### src/rtl/mux_scan_ctrl.sv
// Scans a 4:1 mux over the enabled channels. Each select change is followed
// by a programmable settle time, then y_in is captured; a frame is emitted
// once every enabled channel has been captured.
module mux_scan_ctrl #(
  parameter int SETTLE_W = 4
) (
  input  logic                clk,
  input  logic                rst_n,
  input  logic                start,
  input  logic                abort,
  input  logic                continuous,
  input  logic [3:0]          ch_mask,
  input  logic [SETTLE_W-1:0] settle,
  input  logic                y_in,
  output logic [1:0]          s,
  output logic                busy,
  output logic                sample_valid,
  output logic [1:0]          sample_ch,
  output logic                sample_data,
  output logic                frame_valid,
  output logic [3:0]          frame_data
);

  typedef enum logic [1:0] {IDLE, SETTLE, CAPTURE} state_t;

  state_t              state_q, state_d;
  logic [3:0]          mask_q, mask_d;
  logic [SETTLE_W-1:0] settle_q, settle_d;
  logic [SETTLE_W-1:0] cnt_q, cnt_d;
  logic [3:0]          acc_q, acc_d;
  logic [1:0]          s_q, s_d;
  logic                busy_q, busy_d;
  logic                sv_q, sv_d;
  logic [1:0]          sch_q, sch_d;
  logic                sd_q, sd_d;
  logic                fv_q, fv_d;
  logic [3:0]          fd_q, fd_d;
  logic [3:0]          acc_next;
  logic [2:0]          nxt;

  function automatic logic [1:0] lowest_ch(input logic [3:0] m);
    lowest_ch = 2'd0;
    for (int i = 3; i >= 0; i--)
      if (m[i]) lowest_ch = 2'(i);
  endfunction

  // bit 2 flags that a higher enabled channel exists, bits 1:0 give its index
  function automatic logic [2:0] next_ch(input logic [3:0] m, input logic [1:0] cur);
    next_ch = 3'b000;
    for (int i = 3; i >= 0; i--)
      if (m[i] && (i > int'(cur))) next_ch = {1'b1, 2'(i)};
  endfunction

  always_comb begin
    state_d  = state_q;
    mask_d   = mask_q;
    settle_d = settle_q;
    cnt_d    = cnt_q;
    acc_d    = acc_q;
    s_d      = s_q;
    busy_d   = busy_q;
    sv_d     = 1'b0;
    sch_d    = sch_q;
    sd_d     = sd_q;
    fv_d     = 1'b0;
    fd_d     = fd_q;
    acc_next = acc_q;
    nxt      = 3'b000;

    case (state_q)
      IDLE: begin
        if (start && (ch_mask != 4'd0)) begin
          mask_d   = ch_mask;
          settle_d = settle;
          s_d      = lowest_ch(ch_mask);
          cnt_d    = settle;
          acc_d    = 4'd0;
          busy_d   = 1'b1;
          state_d  = (settle == '0) ? CAPTURE : SETTLE;
        end
      end
      SETTLE: begin
        if (cnt_q > SETTLE_W'(1)) begin
          cnt_d = cnt_q - SETTLE_W'(1);
        end else begin
          cnt_d   = '0;
          state_d = CAPTURE;
        end
      end
      CAPTURE: begin
        acc_next[s_q] = y_in;
        acc_d         = acc_next;
        sv_d          = 1'b1;
        sch_d         = s_q;
        sd_d          = y_in;
        nxt           = next_ch(mask_q, s_q);
        if (nxt[2]) begin
          s_d     = nxt[1:0];
          cnt_d   = settle_q;
          state_d = (settle_q == '0) ? CAPTURE : SETTLE;
        end else begin
          fv_d = 1'b1;
          fd_d = acc_next & mask_q;
          // Back-to-back frame: new configuration is latched on the same edge
          if (continuous && (ch_mask != 4'd0)) begin
            mask_d   = ch_mask;
            settle_d = settle;
            s_d      = lowest_ch(ch_mask);
            cnt_d    = settle;
            acc_d    = 4'd0;
            state_d  = (settle == '0) ? CAPTURE : SETTLE;
          end else begin
            busy_d  = 1'b0;
            state_d = IDLE;
          end
        end
      end
      default: state_d = IDLE;
    endcase

    // Abort wins over everything, including a start seen in IDLE
    if (abort) begin
      state_d  = IDLE;
      busy_d   = 1'b0;
      mask_d   = mask_q;
      settle_d = settle_q;
      cnt_d    = cnt_q;
      acc_d    = acc_q;
      s_d      = s_q;
      sv_d     = 1'b0;
      sch_d    = sch_q;
      sd_d     = sd_q;
      fv_d     = 1'b0;
      fd_d     = fd_q;
    end
  end

  always_ff @(posedge clk or negedge rst_n) begin
    if (!rst_n) begin
      state_q  <= IDLE;
      mask_q   <= 4'd0;
      settle_q <= '0;
      cnt_q    <= '0;
      acc_q    <= 4'd0;
      s_q      <= 2'd0;
      busy_q   <= 1'b0;
      sv_q     <= 1'b0;
      sch_q    <= 2'd0;
      sd_q     <= 1'b0;
      fv_q     <= 1'b0;
      fd_q     <= 4'd0;
    end else begin
      state_q  <= state_d;
      mask_q   <= mask_d;
      settle_q <= settle_d;
      cnt_q    <= cnt_d;
      acc_q    <= acc_d;
      s_q      <= s_d;
      busy_q   <= busy_d;
      sv_q     <= sv_d;
      sch_q    <= sch_d;
      sd_q     <= sd_d;
      fv_q     <= fv_d;
      fd_q     <= fd_d;
    end
  end

  assign s            = s_q;
  assign busy         = busy_q;
  assign sample_valid = sv_q;
  assign sample_ch    = sch_q;
  assign sample_data  = sd_q;
  assign frame_valid  = fv_q;
  assign frame_data   = fd_q;

endmodule

### config.mk
export PLATFORM = asap7
export DESIGN_NAME = mux_scan_ctrl
export DESIGN_NICKNAME = d
export VERILOG_FILES = /design/src/rtl/mux_scan_ctrl.sv
export SDC_FILE = /design/constraint.sdc
export NUM_CORES = 1
export LEC_CHECK = 0
export ABC_CLOCK_PERIOD_IN_PS = 310
export BUFFER_PORTS_ARGS = -buffer_cell BUFx2_ASAP7_75t_R
export CORE_ASPECT_RATIO = 1.1
export CORE_MARGIN = 1
export CORE_UTILIZATION = 40
export CORNER = TC
export CTS_CLUSTER_SIZE = 28
export DETAILED_ROUTE_END_ITERATION = 8
export GPL_ROUTABILITY_DRIVEN = 0
export GPL_TIMING_DRIVEN = 0
export HOLD_SLACK_MARGIN = 15.0
export PLACE_DENSITY = 0.59
export SYNTH_ARGS = -nofsm -noshare
export SYNTH_HDL_FRONTEND = slang
export SYNTH_SLANG_ARGS = --single-unit
### constraint.sdc
# times in ps, capacitances in fF
create_clock -name clk -period 310 [get_ports clk]
set_clock_uncertainty 15 [all_clocks]
set_input_delay 77.5 -clock clk [delete_from_list [all_inputs] [get_ports clk]]
set_output_delay 77.5 -clock clk [all_outputs]
set_load 1 [all_outputs]
==> run summary, run 1 <==
The flow ran to the end, and the final reports show no timing, DRC or antenna violations. Counting instances in the post-synthesis netlist gives the leading cell types as DFFASRHQNx1_ASAP7_75t_R, INVx1_ASAP7_75t_R, NAND2x1_ASAP7_75t_R, OA21x2_ASAP7_75t_R, AO21x1_ASAP7_75t_R. The register bit count reported by yosys was 30; the worst setup margin was 7.185 ps. Global-route wire length before repair: 857 um. The areal power density over the cells was 19290 nW/um2.

Area enclosed by the die boundary: 103.5 um2. The async set-reset flop share out of synthesis came out at 100.0%. The relative contribution of combinational cells to total power was 51.3%; the count of antenna-violating nets left after detailed routing was 0.

The critical path goes through INVx1 > AO21x1 > AO221x1 > OA21x2 > BUFx4f > NOR2x2 > OA21x2. The tools report the launch point of the worst path as mask_q[3]. The M2 track demand over resource was 15.22%.

Compared with the post-synthesis result, the final layout area differs by 22.27%. The wire length per cell was 1.625 um; the cell-internal power was 0.3792 mW. Registers are responsible for 34.9% of the overall power.

For the total number of vias, the log shows 2020. The share of Yosys cell area claimed by the top area cell type was 42.58%. TritonCTS built the clock tree.

The largest area contributor in the netlist was DFFASRHQNx1_ASAP7_75t_R. The maximum fanout along the worst path is 9. The number of clock buffers added by TritonCTS is 5. The initial utilization of the core area, before any placement, comes to 41.33%.

The library cell with the highest instance count after synthesis was DFFASRHQNx1_ASAP7_75t_R. The number of global-route vias before repair is 1864, and the fill cell total of the finished layout is 389. The number of detailed-routing iterations run before antenna repair is 4, and the net count reported at finish is 276. The share of the clock period used by the worst path came out at 97.68%. The run gives 42.58% as the register area share after synthesis. The number of cells on the worst reg-to-reg path is 7, and the clock latency on the worst-skew pair is 52 ps.

The run gives 13.46 um2 as the area of combinational cells with multiple inputs. Across the VDD grid, the largest voltage drop is 3.259 mV. Data on the critical path arrives at its endpoint at 324 ps. The logs give 0 for the final hold violation count and 2 for the worst-case clock buffer depth. By area the synthesized netlist is led by DFFASRHQNx1_ASAP7_75t_R, OA21x2_ASAP7_75t_R, NAND2x1_ASAP7_75t_R, INVx1_ASAP7_75t_R, AO21x1_ASAP7_75t_R. For this run, design rule violations remaining after detail routing come to 0. For the routing usage on M4, the log shows 2.058%. The number of max-slew violations in the final report was 0.

Measured on the finished design, the core utilization comes to 50.53%. CTS saw 30 sinks. Of the total power, the share spent switching nets is 39.79%.

Counting distinct cell types in the post-synthesis netlist gives 28. In this run the critical register-to-register path is captured at settle_q[3]. For this design the total switching power over the nets is 0.2506 mW.

Global routing finished with a remaining overflow of 0. Summed over all nets, the half-perimeter wirelength after detailed placement is 396 um. Setup slack on the worst reg-to-reg path comes out at 7 ps. The flip-flop cell with the highest count after synthesis was DFFASRHQNx1_ASAP7_75t_R.

Cell occurring most often along the worst timing path: OA21x2_ASAP7_75t_R. Synthesis handed over a netlist of 199 instances. The start-to-end type of the worst setup path is reg -> reg. The post-synth design cell area is 26.71 um2.

The final-report setup violation count was 0. On the critical path, the stage with the largest delay is an instance of DFFASRHQNx1_ASAP7_75t_R. The floorplan has 31 rows.

Entering global routing, the biggest net connects 31 pins. The measured slew at the worst slew-check pin was 135.7 ps. Summed over all cells, the static leakage comes to 20.96 nW. The worst slew margin relative to its limit came out at 57.60%. The worst setup path is launched from a flop.

The clock transition at the registers of the reported paths is 31 ps, and the final wirelength is 528 um. The detailed router finished its first iteration with 64 violations. 0 antenna diodes ended up in the layout.

In this run the vertical extent of the chip is 10.57 um. During placement, the flow inserted port buffers numbering 25. Worst setup path endpoint: settle_q[3].

The core region is 64.63 um2. The proportion of layout cells with a drive suffix above 1 is 31.18%, and the number of warnings reported in the yosys synthesis log is 1. From left edge to right edge, the die measures 9.791 um. Setup repair after global routing left no endpoint under its margin. The final critical delay including setup and external delays works out to 302.8 ps. The delay of the slowest cell on the worst path was 70 ps. Buffers inserted to repair hold after CTS numbered 0. At the worst endpoint, the required time is 331 ps.

The per-cell via count in the routed design was 6.215. The average instance in the mapped netlist occupies 0.1342 um2. The H-tree was split into 2 levels. OpenSTA, run right after detailed placement, puts the worst setup slack at -33.30 ps. The worst setup path is captured at a flop.

Maximum frequency from static timing analysis: 3302 MHz. For the total global routing track utilization, the log shows 6.473%. In this run the worst hold path is classified as in -> reg.

Root buffer cell: BUFx2_ASAP7_75t_R. In the global route stage, M3 resource usage came out at 12.14%. The tools report the part of the power in the clock network as 13.8%. For this design the top-level I/O count stands at 26.

The number of max-cap violations was 0; the worst hold slack was 20.43 ps. The startpoint of the worst register-to-register path is mask_q[3]. The post-route total power is 0.6299 mW. The sequential cells in the finished layout cover a total of 11.37 um2. The layer flagged by global routing as most heavily used is M2.
-- routing by layer --
| metal | vias up | wire length, um |
|---|---|---|
| M4 | 22 | 41 |
| M7 | - | 0 |
| M2 | 1120 | 224 |
| M5 | 0 | 18 |
| M3 | 92 | 244 |
| M1 | 786 | - |
| M6 | 0 | 0 |
-- power groups by stage --
stage / registers (mW) / clock network, mW / logic [mW]
3_5_place_dp: 0.225 / 0 / 0.315
6_report: 0.220 / 0.0869 / 0.323
3_3_place_gp: 0.224 / 0 / 0.314
5_1_grt: 0.223 / 0.0911 / 0.340
4_1_cts: 0.221 / 0.0886 / 0.317
2_1_floorplan: 0.218 / 0 / 0.262
-- through the flow --
stage	TNS, ps	instances	cell area, um2
floorplan	0	228	27.98
global placement	-330.1	315	31.61
global route	0	325	32.66
CTS	0	323	32.47
finish	0	325	32.66
detailed placement	-326.8	315	31.61
-- critical path, delay by kind of cell (launching register included) --
| kind | cells | cell delay, ps |
|---|---|---|
| AOI/OAI and AO/OA | 4 | 128 |
| DFF | 1 | 70 |
| buffers and inverters | 2 | 49 |
| and+or+nand+nor | 1 | 24 |
-- registers in the layout, summed over array words and instances, names as in the netlist --
name          cells
busy              1
frame_data        4
sample_data       1
s                 2
mask_q            4
settle_q          4
cnt_q             4
sample_valid      1
frame_valid       1
state_q           2
acc_q             4
sample_ch         2
-- cell type report --
| cell class | count | share of cell area, % |
|---|---|---|
| Tie cell | 30 | 4.018 |
| Tap cell | 62 | 5.536 |
| Buffer | 7 | 1.830 |
| Timing Repair Buffer | 27 | 6.116 |
| Clock inverter | 1 | 0.2232 |
| Clock buffer | 7 | 2.366 |
| Sequential cell | 30 | 34.82 |
| Inverter | 29 | 3.884 |
| Multi-Input combinational cell | 132 | 41.21 |
-- cells by family after synthesis --
group	Yosys count	share of synthesized area, %
xor+xnor	1	0.6004
simple gates	62	21.02
other cells	1	0.1638
flops	30	42.58
buf+inv	36	6.878
compound gates	69	28.77
-- cell usage in the layout (no fill, tap or decap), drive strengths merged --
cell,count
OA211,7
BUF,41
AND2,6
OAI22,4
NAND2,20
OA33,2
OR3,12
OA22,1
XOR2,1
DFFASRHQN,30
AO32,2
OAI21,8
AOI21,8
INV,30
AND4,4
AO221,2
NOR2,9
AOI211,1
TIEHI,30
AND3,7
AO21,14
OR4,4
OA21,20
-- what timing repair did --
| action | in CTS | in global routing |
|---|---|---|
| cloned | 0 | 0 |
| gates resized for setup | 1 | 1 |
| setup buffers | 0 | 2 |
| endpoints found under the setup margin | 1 | 7 |
-- worst min path at each step --
stage | slack [ps] | cells after the start | endpoint | startpoint
6_report | 20 | 2 | state_q[1] | abort
3_3_place_gp | 41 | 1 | frame_data[0] | frame_data[0]
2_1_floorplan | 40 | 1 | frame_data[3] | frame_data[3]
5_1_grt | 19 | 2 | state_q[1] | abort
3_5_place_dp | 42 | 1 | frame_data[0] | frame_data[0]
4_1_cts | 19 | 2 | state_q[1] | abort
Note: power is estimated with default switching activity, not from simulation.
==> inputs of run 2 (changes only) <==
Settings changed: BUFFER_PORTS_ARGS -buffer_cell BUFx2_ASAP7_75t_R to unset, DONT_BUFFER_PORTS set to 1, PLACE_DENSITY 0.59 to 0.55.
==> run summary, run 2 (synthesis results as in run 1) <==
The final wirelength was 544 um (+3.0%). The standard-cell row count is 31 (unchanged). Setup repair after global routing left no endpoint under its margin. The root buffer cell is BUFx2_ASAP7_75t_R.

The tools report the I/O pin count as 26 (unchanged). The DRC violation count after routing was 0 (unchanged). The worst setup path is captured at a flop.

Delay of the slowest cell on the worst path: 74 ps (+3 ps). Aggregate negative setup slack: 0 ps (unchanged). TritonCTS built the clock tree. The growth of design area from synthesis to finish works out to 16.10%. The width of the die came out at 9.791 um (unchanged). The tools report the fill cell total of the finished layout as 365 (-6.2%). The run finished with clean final reports.

The per-cell via count in the routed design works out to 6.515 (+4.8%). In this run the worst hold path is classified as in -> reg. The final critical delay including setup and external delays came out at 299.9 ps (-2.934 ps). Counting stages on the worst path, the most repeated cell is OA21x2_ASAP7_75t_R.

The maximum VDD drop is 3.140 mV (-3.6%), and the global-route wire length before repair is 865 um (+0.93%). The critical path in this run is classified as reg -> reg. The signal on the critical path passes through INVx2 > AO21x1 > AO221x1 > OA21x2 > BUFx4f > NOR2x2 > OA21x2. The number of max-cap violations is 0 (unchanged). For the pin count of the biggest net entering global routing, the log shows 31 (unchanged).

The total global routing track utilization came out at 6.628% (+0.16 points). The combined buffer and inverter count along the critical path is 2 (unchanged). In this design, the largest share of critical-path delay is due to compound AO/OA/AOI/OAI gates. The number of clock buffers inserted by TritonCTS came out at 5 (unchanged).

For the number of global-route vias before repair, the log shows 1781 (-4.5%). The worst setup path is launched from a flop. The measured slew at the worst slew-check pin came out at 136.0 ps (+0.2859 ps). The final hold violation count is 0 (unchanged). The logs give 64.63 um2 (unchanged) for the standard cell core area and 0 (unchanged) for the antenna diode instance count. The startpoint of the worst register-to-register path was mask_q[3].

The die outline height was 10.57 um (unchanged); the detailed placement HPWL was 400.2 um (+1.1%). The data required time at the worst endpoint was 329 ps (-2 ps); the number of detailed-routing iterations run before antenna repair was 2 (-2). Among all stages on the critical path, the largest delay is contributed by DFFASRHQNx1_ASAP7_75t_R. The worst setup path endpoint was settle_q[2]. The effective utilization at floorplan was 41.33% (unchanged); the M2 wire length was 225 um (+0.45%).

The maximum frequency from static timing analysis was 3335 MHz (+0.98%); the M3 wire length was 252 um (+3.3%). The area enclosed by the die boundary is 103.5 um2 (unchanged). The net count reported at finish was 256 (-7.2%); the leftover overflow at the end of global routing was 0 (unchanged). In the layout the commonest cells are DFFASRHQNx1_ASAP7_75t_R, TIEHIx1_ASAP7_75t_R, INVx1_ASAP7_75t_R, NAND2x1_ASAP7_75t_R, OA21x2_ASAP7_75t_R. The worst setup timing slack at the placement stage was -10.86 ps (+22.44 ps); the maximum level of the CTS H-tree was 2 (unchanged). Cell count after placement: 290 (-7.9%). The worst register-to-register path ends at settle_q[2]. The worst hold slack was 25.16 ps (+4.733 ps); the number of port buffers was 0 (-100%). The worst slew margin relative to its limit is 57.51% (-0.089 points). For the post-route total power, the log shows 0.5876 mW (-6.7%). Leakage power: 19.12 nW (-8.8%). The run gives 305 (-6.2%) as the non-filler instance count after layout. The share of the clock period used by the worst path is 96.74% (-0.95 points). The count of cell instances traversed by the critical path is 7 (unchanged), and the worst-case clock buffer depth is 2 (unchanged). The number of sinks on the clock net is 30 (unchanged), and the worst reg-to-reg setup slack is 10 ps (+3 ps).

Clock transition at the registers of the reported paths: 32 ps (about the same). The number of cells on the worst reg-to-reg path was 7 (unchanged); the number of max-slew violations in the final report was 0 (unchanged). The logs give 0 (unchanged) for the final-report setup violation count and 319 ps (-5 ps) for the worst endpoint data arrival time. Launch point of the worst path: mask_q[3]. The count of antenna-violating nets left after detailed routing is 0 (unchanged), and the areal power density over the cells is 18950 nW/um2 (-1.8%). The clock latency on the worst-skew pair is 52 ps (about the same). The total number of vias is 1987 (-1.6%), and the routed length on M4 is 44 um (+7.3%). The maximum fanout along the worst path is 9 (unchanged). The wire length per cell is 1.784 um (+9.8%), and the proportion of layout cells with a drive suffix above 1 is 25.93% (-5.3 points).

The logs give 52 (-19%) for the number of violations reported at the end of detailed-routing iteration 0 and 10.12 ps (+2.934 ps) for the worst setup margin.
[run 2: changes by cell type in the layout (fill, tap and decap cells not counted)]
cell,delta
BUFx10_ASAP7_75t_R,-2
BUFx2_ASAP7_75t_R,-17
BUFx3_ASAP7_75t_R,-3
BUFx8_ASAP7_75t_R,+1
INVx1_ASAP7_75t_R,-1
INVx2_ASAP7_75t_R,+1
INVx3_ASAP7_75t_R,+1
[run 2: worst min path at each step]
stage | from | endpoint | depth (start not counted)
3_3_place_gp | frame_data[0] | frame_data[0] | 1
3_5_place_dp | frame_data[0] | frame_data[0] | 1
4_1_cts | abort | busy | 2
2_1_floorplan | frame_data[3] | frame_data[3] | 1
5_1_grt | y_in | acc_q[1] | 3
6_report | y_in | acc_q[1] | 3
[run 2: layout make-up]
| cell class | instances | area (um2) | area share [%] |
|---|---|---|---|
| Buffer | 7 | 0.5686 | 1.834 |
| Clock buffer | 6 | 0.5395 | 1.740 |
| Clock inverter | 2 | 0.1458 | 0.4701 |
| Inverter | 29 | 1.283 | 4.137 |
| Multi-Input combinational cell | 132 | 13.46 | 43.39 |
| Sequential cell | 30 | 11.37 | 36.67 |
| Tap cell | 62 | 1.808 | 5.830 |
| Tie cell | 30 | 1.312 | 4.231 |
| Timing Repair Buffer | 7 | 0.5249 | 1.693 |
[run 2: report_power, final]
| group | switching [mW] | total [mW] | leakage (nW) | internal, mW |
|---|---|---|---|---|
| Sequential | 0.0410 | 0.221 | 5.22 | 0.180 |
| Clock | 0.0426 | 0.0724 | 0.733 | 0.0298 |
| Combinational | 0.159 | 0.294 | 13.2 | 0.135 |
| Total | 0.243 | 0.588 | 19.1 | 0.345 |
[run 2: routing by layer]
layer	track usage (%)	share of wire, %	vias to the layer above
M5	2.142	3.9	0
M6	0	0	0
M2	15.33	41	1133
M1	-	-	746
M4	2.757	8.1	18
M7	0	0	-
M3	12.29	46	90
[run 2: worst reg2reg max path: stages, from the launching register on]
cell and delay, ps:
DFFASRHQNx1_ASAP7_75t_R 74, INVx2_ASAP7_75t_R 18, AO21x1_ASAP7_75t_R 31, AO221x1_ASAP7_75t_R 36
OA21x2_ASAP7_75t_R 27, BUFx4f_ASAP7_75t_R 24, NOR2x2_ASAP7_75t_R 25, OA21x2_ASAP7_75t_R 31
[run 2: metrics by stage]
step / area [um2] / utilization, %
detailed placement: 29.79 / 46.09
floorplan: 27.98 / -
CTS: 30.84 / 47.71
finish: 31.01 / 47.98
global route: 31.01 / 47.98
global placement: 29.79 / 46.09
[run 2: what timing repair did]
action | CTS | global route
hold buffers | 5 | 1
endpoints found under the setup margin | 0 | 8
gates resized for setup | 0 | 1
hold endpoints to repair | 34 | 1
setup buffers | 0 | 1
